File: src/rtl/fpi2c_pkg.sv
// Shared types and constants for the front-panel I2C target.
package fpi2c_pkg;

    typedef enum logic [3:0] {
        IDLE,
        ADDR,
        ADDRACK,
        WRPTR,
        WRDATA,
        WRACK,
        RDDATA,
        RDACK,
        IGNORE
    } state_t;

    localparam logic [6:0] FP_DEVADDR = 7'h20;

endpackage

File: src/rtl/i2c_busfilt.sv
// Synchronizes and debounces the SCL/SDA pair, then derives SCL edge and
// START/STOP pulses from the filtered levels.
module i2c_busfilt #(
    parameter int FILT = 4
) (
    input  logic CLOCK,
    input  logic RESET,
    input  logic sclin,
    input  logic sdain,
    output logic sda,
    output logic scl_rise,
    output logic scl_fall,
    output logic start,
    output logic stop
);
    localparam int            CW   = $clog2(FILT + 1);
    localparam logic [CW-1:0] CMAX = CW'(FILT - 1);

    // bit 0 carries SCL, bit 1 carries SDA
    logic [1:0]    raw_p0, raw_p1;
    logic [1:0]    lvl, lvl_d;
    logic [CW-1:0] cnt [2];

    always_ff @(posedge CLOCK) begin
        if (RESET) begin
            raw_p0 <= 2'b11;
            raw_p1 <= 2'b11;
            lvl    <= 2'b11;
            lvl_d  <= 2'b11;
            cnt[0] <= '0;
            cnt[1] <= '0;
        end else begin
            raw_p0 <= {sdain, sclin};
            raw_p1 <= raw_p0;
            lvl_d  <= lvl;
            // A new level is accepted only after FILT consecutive differing samples.
            for (int i = 0; i < 2; i++) begin
                if (raw_p1[i] == lvl[i]) begin
                    cnt[i] <= '0;
                end else if (cnt[i] == CMAX) begin
                    lvl[i] <= raw_p1[i];
                    cnt[i] <= '0;
                end else begin
                    cnt[i] <= cnt[i] + 1'b1;
                end
            end
        end
    end

    assign sda      = lvl[1];
    assign scl_rise = lvl[0] & ~lvl_d[0];
    assign scl_fall = ~lvl[0] & lvl_d[0];
    assign start    = lvl[0] & lvl_d[0] & lvl_d[1] & ~lvl[1];
    assign stop     = lvl[0] & lvl_d[0] & ~lvl_d[1] & lvl[1];

endmodule

File: src/rtl/i2c_fptarget.sv
// MCP23017-style byte-register I2C target for the front-panel bus, with a
// host-side port into the same register file.
module i2c_fptarget
    import fpi2c_pkg::*;
#(
    parameter logic [6:0] DEVADDR  = FP_DEVADDR,
    parameter int         NREGLOG2 = 5,
    parameter int         FILT     = 4
) (
    input  logic                CLOCK,
    input  logic                RESET,
    input  logic                sclin,
    input  logic                sdain,
    output logic                sdaout,
    input  logic                hostwrite,
    input  logic [NREGLOG2-1:0] hostwaddr,
    input  logic [7:0]          hostwdata,
    input  logic [NREGLOG2-1:0] hostraddr,
    output logic [7:0]          hostrdata,
    output logic                wrstrobe,
    output logic [NREGLOG2-1:0] wraddr,
    output logic [7:0]          wrdata,
    output logic                busy
);
    localparam int NREG = 1 << NREGLOG2;

    logic                sda, scl_rise, scl_fall, start, stop;
    state_t              state;
    logic [3:0]          bitcnt;
    logic                phase, rw;
    logic [7:0]          shreg;
    logic [NREGLOG2-1:0] ptr;
    logic [7:0]          regs [NREG];
    logic [7:0]          inbyte, rdbyte;
    logic                commit;

    i2c_busfilt #(.FILT(FILT)) u_busfilt (
        .CLOCK    (CLOCK),
        .RESET    (RESET),
        .sclin    (sclin),
        .sdain    (sdain),
        .sda      (sda),
        .scl_rise (scl_rise),
        .scl_fall (scl_fall),
        .start    (start),
        .stop     (stop)
    );

    assign inbyte    = {shreg[6:0], sda};
    assign rdbyte    = regs[ptr];
    assign hostrdata = regs[hostraddr];
    assign commit    = (state == WRDATA) && scl_rise && (bitcnt == 4'd7);

    // Host write is applied last so it wins a same-cycle collision.
    always_ff @(posedge CLOCK) begin
        if (RESET) begin
            for (int i = 0; i < NREG; i++) regs[i] <= '0;
        end else begin
            if (commit)    regs[ptr]       <= inbyte;
            if (hostwrite) regs[hostwaddr] <= hostwdata;
        end
    end

    always_ff @(posedge CLOCK) begin
        wrstrobe <= 1'b0;
        if (RESET) begin
            state  <= IDLE;
            sdaout <= 1'b1;
            busy   <= 1'b0;
            wraddr <= '0;
            wrdata <= '0;
            ptr    <= '0;
            bitcnt <= '0;
            phase  <= 1'b0;
            rw     <= 1'b0;
            shreg  <= '0;
        end else if (start) begin
            state  <= ADDR;
            bitcnt <= '0;
            phase  <= 1'b0;
            sdaout <= 1'b1;
            busy   <= 1'b1;
        end else if (stop) begin
            state  <= IDLE;
            phase  <= 1'b0;
            sdaout <= 1'b1;
            busy   <= 1'b0;
        end else begin
            case (state)
                ADDR, WRPTR, WRDATA: begin
                    if (scl_rise) begin
                        shreg  <= inbyte;
                        bitcnt <= bitcnt + 4'd1;
                        if (bitcnt == 4'd7) begin
                            bitcnt <= '0;
                            if (state == ADDR) begin
                                if (inbyte[7:1] == DEVADDR) begin
                                    rw    <= inbyte[0];
                                    state <= ADDRACK;
                                end else begin
                                    state <= IGNORE;
                                end
                            end else if (state == WRPTR) begin
                                ptr   <= inbyte[NREGLOG2-1:0];
                                state <= WRACK;
                            end else begin
                                wrstrobe <= 1'b1;
                                wraddr   <= ptr;
                                wrdata   <= inbyte;
                                ptr      <= ptr + 1'b1;
                                state    <= WRACK;
                            end
                        end
                    end
                end
                ADDRACK, WRACK: begin
                    // First fall pulls SDA low, second fall ends the ACK.
                    if (scl_fall) begin
                        phase  <= ~phase;
                        bitcnt <= '0;
                        if (!phase) begin
                            sdaout <= 1'b0;
                        end else if (state == ADDRACK && rw) begin
                            shreg  <= {rdbyte[6:0], 1'b0};
                            sdaout <= rdbyte[7];
                            bitcnt <= 4'd1;
                            state  <= RDDATA;
                        end else begin
                            sdaout <= 1'b1;
                            state  <= (state == ADDRACK) ? WRPTR : WRDATA;
                        end
                    end
                end
                RDDATA: begin
                    if (scl_fall) begin
                        if (bitcnt == 4'd8) begin
                            sdaout <= 1'b1;
                            ptr    <= ptr + 1'b1;
                            phase  <= 1'b0;
                            state  <= RDACK;
                        end else begin
                            sdaout <= shreg[7];
                            shreg  <= {shreg[6:0], 1'b0};
                            bitcnt <= bitcnt + 4'd1;
                        end
                    end
                end
                RDACK: begin
                    if (scl_rise) begin
                        if (sda) state <= IGNORE;
                        else     phase <= 1'b1;
                    end else if (scl_fall && phase) begin
                        shreg  <= {rdbyte[6:0], 1'b0};
                        sdaout <= rdbyte[7];
                        bitcnt <= 4'd1;
                        phase  <= 1'b0;
                        state  <= RDDATA;
                    end
                end
                default: sdaout <= 1'b1;
            endcase
        end
    end

endmodule

File: config.mk
export PLATFORM = asap7
export DESIGN_NAME = i2c_fptarget
export DESIGN_NICKNAME = d
export VERILOG_FILES = /design/src/rtl/fpi2c_pkg.sv /design/src/rtl/i2c_busfilt.sv /design/src/rtl/i2c_fptarget.sv
export SDC_FILE = /design/constraint.sdc
export NUM_CORES = 1
export LEC_CHECK = 0
export ABC_AREA = 1
export BUFFER_PORTS_ARGS = -buffer_cell BUFx2_ASAP7_75t_R
export CORE_MARGIN = 1.5
export CORE_UTILIZATION = 57
export CORNER = BC
export CTS_CLUSTER_SIZE = 8
export DETAILED_ROUTE_END_ITERATION = 12
export PLACE_DENSITY = 0.81
export SYNTH_ARGS = -nofsm -noshare
export SYNTH_HDL_FRONTEND = slang
export SYNTH_SLANG_ARGS = --single-unit
export TNS_END_PERCENT = 20
File: constraint.sdc
# times in ps, capacitances in fF
create_clock -name CLOCK -period 395 [get_ports CLOCK]
set_clock_uncertainty 10 [all_clocks]
set_input_delay 39.5 -clock CLOCK [delete_from_list [all_inputs] [get_ports CLOCK]]
set_output_delay 39.5 -clock CLOCK [all_outputs]
set_load 0.5 [all_outputs]
### Yosys cells after proc, flatten, opt, wreduce, memory -nomap -nowiden

Memory sizes are Yosys's and may differ from the RTL's. A register that Yosys moved wholly into a read port is not among the register bits.
Index checks and enable logic that the tools add are counted.
Widths: inputs -> output; s select.

| cells by class | value |
|---|---|
| divide/modulo/power cells | 0 |
| equal/unequal tests | 36 |
| $mul | 0 |
| shift-type cells | 0 |
| mux-type cells | 104 |
| reduce and logical (&&, ||, !) cells | 27 |
| bitwise operators | 27 |
| $lt $le $gt $ge | 0 |
| add/subtract/negate cells | 4 |

Operators by type and width:

| cell | count |
|---|---|
| $mux 8 | 10 |
| $mux 4 | 18 |
| $mux 1 | 52 |
| $mux 5 | 10 |
| $pmux 4 s4 | 2 |
| $pmux 8 s4 | 1 |
| $mux 3 | 8 |
| $ne 4x4->1 const B | 6 |
| $ne 2x2->1 const B | 11 |
| $eq 4x3->1 const B | 5 |
| $reduce_and 9->1 | 2 |
| $reduce_and 8->1 | 2 |
| $reduce_or 8->1 | 2 |
| $not 1->1 | 14 |
| $reduce_and 7->1 | 2 |
| $reduce_and 11->1 | 1 |
| $pmux 5 s2 | 1 |
| $eq 4x2->1 const B | 2 |
| $and 1x1->1 | 7 |
| $eq 7x6->1 const B | 1 |
| $reduce_or 7->1 | 1 |
| $add 3x1->3 const B | 2 |
| $eq 3x2->1 const B | 2 |
| $ne 3x3->1 const B | 2 |
| 21 further kinds | 34 |

| word-level totals | value |
|---|---|
| bits of input ports | 23 |
| memory bits (read-only) | 0 |
| bits in latches | 0 |
| memory bits (writable) | 262 |
| memories kept | 2 |
| word-level logic and storage cells | 217 |
| flip-flop bits (word level) | 47 |

Memories:

| memory | words | bits a word | read ports | clocked after memory_dff | wr ports | line | text |
|---|---|---|---|---|---|---|---|
| regs | 32 | 8 | 2 | 1 | 32 | i2c_fptarget.sv:33 | `logic [7:0] regs [NREG];` |
| u_busfilt.cnt | 2 | 3 | 2 | 0 | 2 | i2c_busfilt.sv:22 | `logic [CW-1:0] cnt [2];` |

### Longest topological paths before layout

Gate-level depths: netlist of the first run.

| depth | value |
|---|---|
| word-level depth | 9 |
| gate-level depth with buffers | 12 |
| gate-level depth less buffers | 11 |

### Cells and area by module

Synthesis of the first run repeated with hierarchy kept, for this count alone.

| second synthesis, totals | value |
|---|---|
| cell total of the unflattened synthesis | 3140 |
| area total of the unflattened synthesis | 357.589 um2 |

Modules (own cells, without submodules):

| module | cells each | times used | sequential area each (um2) | area an instance (um2) |
|---|---|---|---|---|
| i2c_fptarget | 3082 | 1 | 87.480 | 349.016 |
| i2c_busfilt | 58 | 1 | 4.082 | 8.573 |

### Worst setup path before layout of the first run

Ideal clock, no wire load.

| path | value |
|---|---|
| path kind | flip-flop to flip-flop |
| start | register state[3] |
| end | memory regs[17][0] |
| data arrival time | 240.0 ps |
| period minus slack after synthesis | 265.0 ps |
| required time | 370.0 ps |
| setup time | 15.0 ps |
| path slack | 130.0 ps |
| stages on the path, launching flop included | 12 |
| path through | DFFHQNx1 > INVx2 > NOR2x2 > NAND2x2 > INVx2 > NAND2x2 > NOR2x2 > NAND3x2 > INVx3 > AOI21x1 > NAND2x1 > NAND2x1 |

RTL lines:

| item | line | text |
|---|---|---|
| from (decl) | i2c_fptarget.sv:28 | `state_t state;` |
| from (signal assigned) | i2c_fptarget.sv:130 | `state <= (state == ADDRACK) ? WRPTR : WRDATA;` |
| to (decl) | i2c_fptarget.sv:33 |  |

==> impl_metrics.csv, run 1 <==
group,metric,value,unit
clocking,clock_path_buffers,3,
route,drt-total-wl,10.74,mm
floorplan,dieWidth,28.45,um
timing,worst_slack,47.78,ps
worst_setup_path,cp.arrival,403,ps
run,drv_cap,0,
worst_setup_path,crit_fanout,56,
clocking,tritoncts,"built",
yosys,synth_flop_cell,"DFFHQNx1",
floorplan,num_rows,93,
floorplan,start_util,57.91,%
timing,tns,0,ps
route,drtAntennaViolNets,0,
clocking,cts.sinks,314,
clocking,cts_inserted_buffers,45,
timing,finalSetupViolations,0,
timing,worst_slew_pin_slew,267.9,ps
yosys,avgSynthCellArea,0.1114,um^2
worst_setup_path,critical-path-slowest-cell,"NOR3x1",
yosys,synth_nets,3335,
place,port_buffers,46,
run_status,run_status,"finished clean",
timing,hold_viol_final,0,
layout,nets,3289,
worst_setup_path,start_kind,"input pin",
global_route,grt_max_degree,100,
global_route,grt_pass1_wl,15.45,mm
place,dp_hpwl,7.125,mm
global_route,overflow,0,
timing,period_minus_slack,347.2,ps
timing,finalCritPeriodShare,87.90,%
route,drt_drc_violations_left,0,
layout,syn_to_final_growth,4.610,%
timing,max_freq,2.880,GHz
yosys,synth.distinct_cells,38,
clocking,clock-root-buffer,"BUFx8",
yosys,postSynth.asyncResetShare,0,%
worst_setup_path,crit_chain,"BUFx2, BUFx2, BUFx3, NOR3x1, NAND2x1, NOR2x1, AOI22x1, NAND2x1",
route,via_per_inst,8.446,
clocking,cts.clk_slew.worst_paths,9,ps
floorplan,ios,47,
global_route,first_global_vias,25150,
pwr,p_leak,248.9,nW
place,gp_congestion,0.6335,
worst_setup_path,critPathBufInv,3,
clocking,cts_setup_buffers,0,
clocking,cts-resized-gates,0,
hold_path,min_path_type,"input pin to register",
floorplan,core-area,637.3,um^2
layout,fillers,3406,
layout,drive_above_1_share,14.80,%
worst_setup_path,end_kind,"register",
floorplan,die-area,809.1,um^2
timing,slew_headroom,16.27,%
route,wl_per_cell,3.060,um
clocking,ctsHoldBuffers,15,
pwr,max-vdd-ir-drop,6.343,mV
layout,seq_area,91.59,um^2
worst_setup_path,path_delay_family,"simple AND/OR/NAND/NOR gates",
yosys,synth.cell_area,369.1,um^2
worst_setup_path,critPathMaxStageDelay,101,ps
pwr,power_density,12020,nW/um^2
global_route,track_usage,15.62,%
route,firstDrtPassIters,5,
layout,diodes,0,
clocking,htree_levels,2,
floorplan,die_h,28.45,um
yosys,yosysSeqAreaShare,24.81,%
clocking,clk_latency,78,ps
timing,drv_slew,0,
timing,grt_setup_unrepaired,"no",
route,vias,29650,
yosys,yosys_warnings,1,
route,drt_iter0_markers,568,
worst_setup_path,cp.required,451,ps
yosys,synth_cells,3312,
worst_setup_path,critPathKind,"input pin to register",
yosys,synth-seq-cells,314,
layout,multi_input_area,244.9,um^2
place,preCtsSetupSlack,29.56,ps
[path summary, 6_finish.rpt]
kind / from / end / slack [ps] / cells past startpoint
hold reg to reg: u_busfilt.raw_p0[1] / u_busfilt.raw_p1[1] / 17 / 1
setup reg to reg: u_busfilt.lvl[0] / regs[1][2] / 59 / 8
hold / removal: hostwdata[2] / regs[30][2] / 3 / 3
setup / recovery: RESET / regs[1][3] / 48 / 8
[layout by cell type (no fill, tap or decap), types with 2 or more instances in the layout]
master      count
NAND2x1       605
NOR2x1        404
INVx1         318
DFFHQNx1      313
AO21x1        299
AOI21x1       254
OAI21x1       198
AND2x2        192
AND3x1        112
NOR3x1         88
BUFx3          72
BUFx2          69
OR4x1          67
AOI22x1        63
AOI211x1       47
OA21x2         42
BUFx16f        40
INVx2          13
NOR2x2         10
BUFx6f         10
NAND2x2         9
AO22x1          8
OR3x1           5
BUFx8           5
AND4x1          4
NAND3x2         4
NAND3x1         4
OR2x2           4
INVx3           3
OAI22x1         2
CKINVDCx12      2
[metal layers]
layer	wire, um	up-vias	global-route usage (%)
M5	338	14	2.960
M2	3354	15690	35.98
M7	0	-	0
M4	2117	339	7.201
M1	-	10680	-
M3	4914	2928	30.23
M6	14	0	0.06873
[flip-flops by register name (all words and copies together) (netlist names), 2 cells and up, named ones only]
signal            cells
u_busfilt.lvl         2
bitcnt                4
u_busfilt.raw_p1      2
wraddr                5
u_busfilt.raw_p0      2
shreg                 8
state                 4
wrdata                8
ptr                   5
regs                256
u_busfilt.lvl_d       2
u_busfilt.cnt         6
[tightest hold or removal path, cell delays in order]
cell and delay [ps]:
BUFx2 35, AOI22x1 17, NAND2x1 6
[logic make-up (layout without fill, tap and decap cells)]
| kind of cell | count (synthesis) | count (layout) | share of synthesized area (%) |
|---|---|---|---|
| AO/OA/AOI/OAI | 917 | 917 | 27.80 |
| XOR/XNOR | 1 | 1 | 0.04346 |
| buffers and inverters | 569 | 534 | 8.833 |
| flip-flops | 314 | 314 | 24.81 |
| AND/OR/NAND/NOR | 1511 | 1511 | 38.51 |
[per-stage QoR]
stage / instances / area, um^2 / hold slack, ps / utilization, % / power (mW)
after global routing: 3510 / 386.1 / 0.9790 / 60.58 / 4.719
after CTS: 3510 / 386.1 / 0.2050 / 60.58 / 4.585
after detailed placement: 3437 / 369.2 / 20.61 / 57.93 / 2.963
after global placement: 3437 / 369.2 / 20.60 / 57.93 / 2.958
after floorplan: 3312 / 369.1 / 20.38 / - / 2.737
final: 3510 / 386.1 / 3.133 / 60.58 / 4.642
[synth_stat cells, types with 2 or more instances]
library cell | count | share of area [%]
BUFx6f | 4 | 0.16
AOI22x1 | 63 | 2.5
NAND2x2 | 9 | 0.36
OAI21x1 | 198 | 6.3
NOR2x2 | 10 | 0.40
NOR3x1 | 88 | 3.8
NAND2x1 | 605 | 14
BUFx4f | 3 | 0.095
OA21x2 | 42 | 1.2
INVx1 | 323 | 3.8
OR2x2 | 4 | 0.095
AOI211x1 | 47 | 2.2
AND2x2 | 192 | 4.6
INVx2 | 9 | 0.14
BUFx2 | 213 | 4.2
DFFHQNx1 | 314 | 25
AND4x1 | 4 | 0.11
NAND3x1 | 4 | 0.17
AND3x1 | 112 | 2.7
INVx3 | 2 | 0.040
BUFx3 | 14 | 0.33
OR3x1 | 5 | 0.12
AO22x1 | 8 | 0.28
OAI22x1 | 2 | 0.079
NOR2x1 | 404 | 9.6
AOI21x1 | 254 | 8.0
NAND3x2 | 4 | 0.32
OR4x1 | 67 | 1.9
AO21x1 | 299 | 7.1
[report_power, final]
group	total, mW	switching [mW]	internal [mW]
registers	1.29	0.0338	1.26
logic	1.70	1.10	0.602
clock network	1.64	0.606	1.04
total	4.64	1.74	2.90
[cell type report]
cell class	count	share of cell area, %
Clock buffer	54	3.720
Clock inverter	4	0.3663
Timing Repair Buffer	142	3.142
Sequential cell	314	23.72
Inverter	334	3.856
Multi-Input combinational cell	2429	63.43
Tap cell	233	1.760
Note: power is estimated with default switching activity, not from simulation.
==> inputs of run 2 (changes only) <==
Clock period 395 ps to 410 ps, I/O delays scaled along.
==> run 2 against run 1 <==
  * Die area is the same
  * Sequential power is essentially flat
  * Combinational power shrank 6%
  * Register-to-register slack gained 3 ps
  * Setup slack gained 15 ps
  * Largest cell class unchanged
==> impl_metrics.csv, run 2 (synthesis results as in run 1) <==
group,metric,value,unit
run_status,run_status,"finished clean",
clocking,clock-root-buffer,"BUFx8",
hold_path,hold_end,"regs[12][1]",
clocking,htree_levels,2,
timing,finalSetupViolations,0,
layout,top_register,"regs",
route,vias,29630,
layout,nets,3290,
worst_setup_path,r2r_cells,11,
worst_setup_path,critPathMaxStageDelay,47,ps
route,wl_per_cell,3.034,um
clocking,cts_inserted_buffers,45,
global_route,grt_pass1_wl,15.30,mm
worst_setup_path,worstReg2RegStart,"state[3]",
route,firstDrtPassIters,4,
layout,largest_reg_flops,256,
route,drt-total-wl,10.66,mm
route,drt_drc_violations_left,0,
timing,drv_slew,0,
layout,final_common_cell,"NAND2x1",
global_route,grt_max_degree,107,
hold_path,hold_path_depth,5,
layout,diodes,0,
clocking,cts.clk_slew.worst_paths,9,ps
global_route,first_global_vias,24970,
timing,hold_viol_final,0,
place,place_inst,3436,
timing,worst_slack,62.41,ps
route,drtAntennaViolNets,0,
pwr,power_density,11610,nW/um^2
layout,syn_to_final_growth,4.812,%
worst_setup_path,start_kind,"register",
floorplan,num_rows,93,
run,drv_cap,0,
place,port_buffers,46,
pwr,total_power,4.490,mW
layout,drive_above_1_share,14.90,%
clocking,clock_path_buffers,3,
place,dp_hpwl,7.030,mm
floorplan,die_h,28.45,um
clocking,ctsHoldBuffers,16,
layout,fin_cells,3514,
worst_setup_path,rrSetupSlack,62,ps
clocking,cts.sinks,314,
hold_path,min_path_type,"input pin to register",
worst_setup_path,cp.required,458,ps
layout,fin_util,60.70,%
place,dpl_cell_area,369.4,um^2
timing,slew_headroom,36.56,%
layout,fillers,3439,
pwr,p_leak,249.6,nW
timing,fin_hold_ws,5.518,ps
layout,finalInstanceArea,386.8,um^2
floorplan,dieWidth,28.45,um
floorplan,ios,47,
timing,tns,0,ps
timing,worst_slew_pin_slew,203.0,ps
hold_path,hp-start,"hostwaddr[0]",
layout,top_regs,"regs: 256 flops, shreg: 8 flops, wrdata: 8 flops",
timing,finalCritPeriodShare,84.78,%
route,via_per_inst,8.432,
clocking,tritoncts,"built",
timing,grt_setup_unrepaired,"no",
clocking,clk_latency,82,ps
layout,final_cell_mix,"NAND2x1, NOR2x1, INVx1",
timing,max_freq,2.877,GHz
worst_setup_path,crit_fanout,17,
pwr,max-vdd-ir-drop,5.671,mV
worst_setup_path,critPathKind,"register to register",
worst_setup_path,end_kind,"register",
worst_setup_path,cp.arrival,395,ps
worst_setup_path,crit_chain,"INVx2, NOR2x2, NAND2x2, INVx2, NAND2x2, NOR2x2, NAND3x2, BUFx6f, OA21x2, NAND2x1, NAND2x1",
place,gp_congestion,0.6489,
worst_setup_path,r2r-end,"regs[7][6]",
floorplan,start_util,57.91,%
place,preCtsSetupSlack,51.55,ps
timing,period_minus_slack,347.6,ps
global_route,overflow,0,
clocking,cts_setup_buffers,0,
floorplan,die-area,809.1,um^2
global_route,track_usage,15.50,%
route,drt_iter0_markers,478,
worst_setup_path,critical-path-slowest-cell,"NAND3x2",
clocking,cts-resized-gates,0,
floorplan,core-area,637.3,um^2
==> run 2: cell types whose count changed in the layout (fill, tap and decap cells not counted), sizes merged <==
cell / change
BUF: +4
==> run 2: layout make-up <==
type | count | area, um^2 | share of cell area, %
Inverter | 334 | 14.89 | 3.848
Sequential cell | 314 | 91.59 | 23.68
Multi-Input combinational cell | 2429 | 244.9 | 63.31
Tap cell | 233 | 6.794 | 1.756
Clock inverter | 4 | 1.648 | 0.4259
Clock buffer | 57 | 14.58 | 3.769
Timing Repair Buffer | 143 | 12.42 | 3.211
==> run 2: worst max path at each step <==
stage / to / from
after global placement: regs[1][3] / RESET
after detailed placement: regs[1][3] / RESET
after CTS: regs[7][6] / state[3]
after global routing: regs[7][1] / state[3]
final: regs[7][6] / state[3]
after floorplan: regs[17][0] / state[3]
==> run 2: power by group <==
part	total, mW	switching, mW	internal (mW)
Combinational	1.60	1.04	0.561
Clock	1.61	0.595	1.02
Sequential	1.27	0.0597	1.21
==> run 2: worst max-delay path, delay by kind of cell (launching register included) <==
kind            cells  cell delay (ps)
simple gates        7              151
buf+inv             3               53
flops               1               45
compound gates      1               37
==> run 2: metal layers <==
metal / vias up / global-route usage [%] / share of wire (%) / wire, um
M3: 2881 / 30.18 / 46 / 4919
M4: 280 / 6.609 / 20 / 2121
M2: 15760 / 36.15 / 31 / 3315
M1: 10680 / - / - / -
M6: 2 / 0.03055 / 0.16 / 17
M7: - / 0.05556 / 0.038 / 4
M5: 20 / 2.664 / 2.7 / 284
==> inputs of run 3 (changes only) <==
Settings changed: PLACE_DENSITY 0.81 to 0.84.
Clock period 410 ps to 300 ps, I/O delays scaled along.
==> run 3 against run 2 <==
  * The flow now finishes with violations (setup timing)
  * Sequential share of layout area fell by 0.38 points
  * Utilization rose by 0.99 points
  * Clock power rose by 35%
  * Highest routed layer is now M6
  * Sequential power rose by 34%
  * Maximum frequency rose by 14%
  * Cell count rose by 1.8%
  * Routed wire length fell by 0.86%
  * Sequential cell count did not move
  * Combinational power rose by 40%
  * Global-route usage fell by 0.15 points
==> impl_metrics.csv, run 3 (synthesis results as in run 1) <==
group,metric,value,unit
run_status,run_status,"finished, violations left",
run_status,violations,"setup timing",
place,dp_hpwl,7.149,mm
worst_setup_path,critPathKind,"register to register",
floorplan,core-area,637.3,um^2
route,m2_length,3.147,mm
layout,top_regs,"regs: 256 flops, shreg: 8 flops, wrdata: 8 flops",
route,wl_per_cell,2.955,um
place,dpl_cell_area,373.8,um^2
floorplan,num_rows,93,
worst_setup_path,critical-path-slowest-cell,"DFFHQNx3",
layout,seq_area,91.59,um^2
timing,worst_slack,-5.223,ps
timing,slew_headroom,24.56,%
clocking,clock_path_buffers,3,
layout,largest_reg_flops,256,
clocking,clock-root-buffer,"BUFx8",
route,drt_drc_violations_left,0,
layout,diodes,0,
worst_setup_path,path_delay_family,"simple AND/OR/NAND/NOR gates",
clocking,tritoncts,"built",
global_route,overflow,0,
worst_setup_path,crit_chain,"BUFx6f, AND2x2, AOI211x1, NOR2x1, OAI21x1, NOR2x1, OAI21x1, NAND2x1, AOI21x1",
route,wl_m4,2.103,mm
layout,multi_input_area,245.7,um^2
timing,worst_slew_pin_slew,241.4,ps
worst_setup_path,critPathBufInv,1,
route,drtAntennaViolNets,0,
timing,drv_slew,0,
timing,finalSetupViolations,4,
route,firstDrtPassIters,4,
floorplan,die_h,28.45,um
worst_setup_path,crit_fanout,64,
global_route,track_usage,15.35,%
place,port_buffers,46,
timing,period_minus_slack,305.2,ps
route,route.m3.wl,4.957,mm
layout,finalInstanceArea,393.2,um^2
clocking,clk_latency,77,ps
layout,fin_cells,3577,
floorplan,die-area,809.1,um^2
layout,final_common_cell,"NAND2x1",
place,gp_congestion,0.6478,
place,place_inst,3483,
layout,drive_above_1_share,16.81,%
timing,finalCritPeriodShare,101.7,%
floorplan,start_util,57.91,%
clocking,htree_levels,2,
pwr,total_power,6.122,mW
clocking,cts.sinks,314,
clocking,cts.clk_slew.worst_paths,9,ps
timing,hold_viol_final,0,
global_route,grt_pass1_wl,15.18,mm
layout,top_register,"regs",
route,drt-total-wl,10.57,mm
pwr,power_density,15570,nW/um^2
pwr,max-vdd-ir-drop,7.282,mV
timing,tns,-11.43,ps
hold_path,min_path_type,"input pin to register",
timing,grt_setup_unrepaired,"no",
route,via_per_inst,8.339,
global_route,grt_max_degree,65,
layout,nets,3355,
floorplan,ios,47,
worst_setup_path,critPathMaxStageDelay,58,ps
route,drt_iter0_markers,497,
global_route,first_global_vias,25310,
route,vias,29830,
worst_setup_path,start_kind,"register",
floorplan,dieWidth,28.45,um
worst_setup_path,cp.required,347,ps
pwr,p_leak,257.6,nW
layout,syn_to_final_growth,6.526,%
clocking,cts_inserted_buffers,45,
route,highest_layer,"M6",
layout,final_cell_mix,"NAND2x1, NOR2x1, INVx1",
worst_setup_path,cp.arrival,353,ps
hold_path,hp-start,"hostwdata[5]",
worst_setup_path,end_kind,"register",
layout,fillers,3229,
layout,fin_util,61.69,%
run,drv_cap,0,
timing,max_freq,3.276,GHz
-- run 3: cell types whose count changed in the layout (fill, tap and decap cells not counted), moves of 2 or more --
cell	change
BUFx2	+7
BUFx3	+47
BUFx6f	+9
CKINVDCx20	-2
NAND2x1	-4
NAND2x2	+4
NAND3x1	-2
NAND3x2	+2
NOR2x1	-3
NOR2x2	+3
-- run 3: cell type report --
| type | count | share of cell area [%] |
|---|---|---|
| clock buffer | 56 | 3.753 |
| clock inverter | 3 | 0.2336 |
| inverter | 334 | 3.786 |
| multi-input combinational | 2429 | 62.50 |
| sequential | 314 | 23.30 |
| tap | 233 | 1.728 |
| timing repair buffer | 208 | 4.706 |
-- run 3: routing by layer --
metal | up-vias | global-route usage [%]
M1 | 10810 | -
M3 | 2905 | 30.41
M5 | 6 | 3.346
M4 | 354 | 6.676
M6 | 0 | 0
M2 | 15760 | 34.49
M7 | - | 0
-- run 3: worst paths after layout --
path	cells after the start	slack, ps	end
min reg2reg	1	19	u_busfilt.raw_p1[0]
max reg2reg	9	-5	shreg[1]
min	5	5	regs[31][5]
max	9	-5	shreg[1]
-- run 3: what timing repair did --
item                       CTS  global route
gates resized for setup      2             8
setup endpoints to repair   25           121
setup buffers                0             9
pin swaps                    0             2
hold buffers                26             0
hold endpoints to repair    72             0
-- run 3: worst reg2reg max path: stages, from the launching register on --
cell and delay [ps]:
DFFHQNx3 58, BUFx6f 28, AND2x2 102, AOI211x1 14, NOR2x1 17, OAI21x1 14
NOR2x1 12, OAI21x1 14, NAND2x1 9, AOI21x1 9
-- run 3: report_power, final --
part / total (mW) / switching [mW] / internal, mW
clock network: 2.18 / 0.790 / 1.39
registers: 1.70 / 0.0436 / 1.66
logic: 2.24 / 1.46 / 0.783
total: 6.12 / 2.29 / 3.83
-- run 3: metrics by stage --
stage | hold slack, ps | setup slack, ps
floorplan | 20.38 | 34.97
global placement | 20.46 | -54.34
detailed placement | 21.48 | -55.66
CTS | 0.5225 | -11.71
global route | 0.7261 | 1.010
finish | 4.775 | -5.223
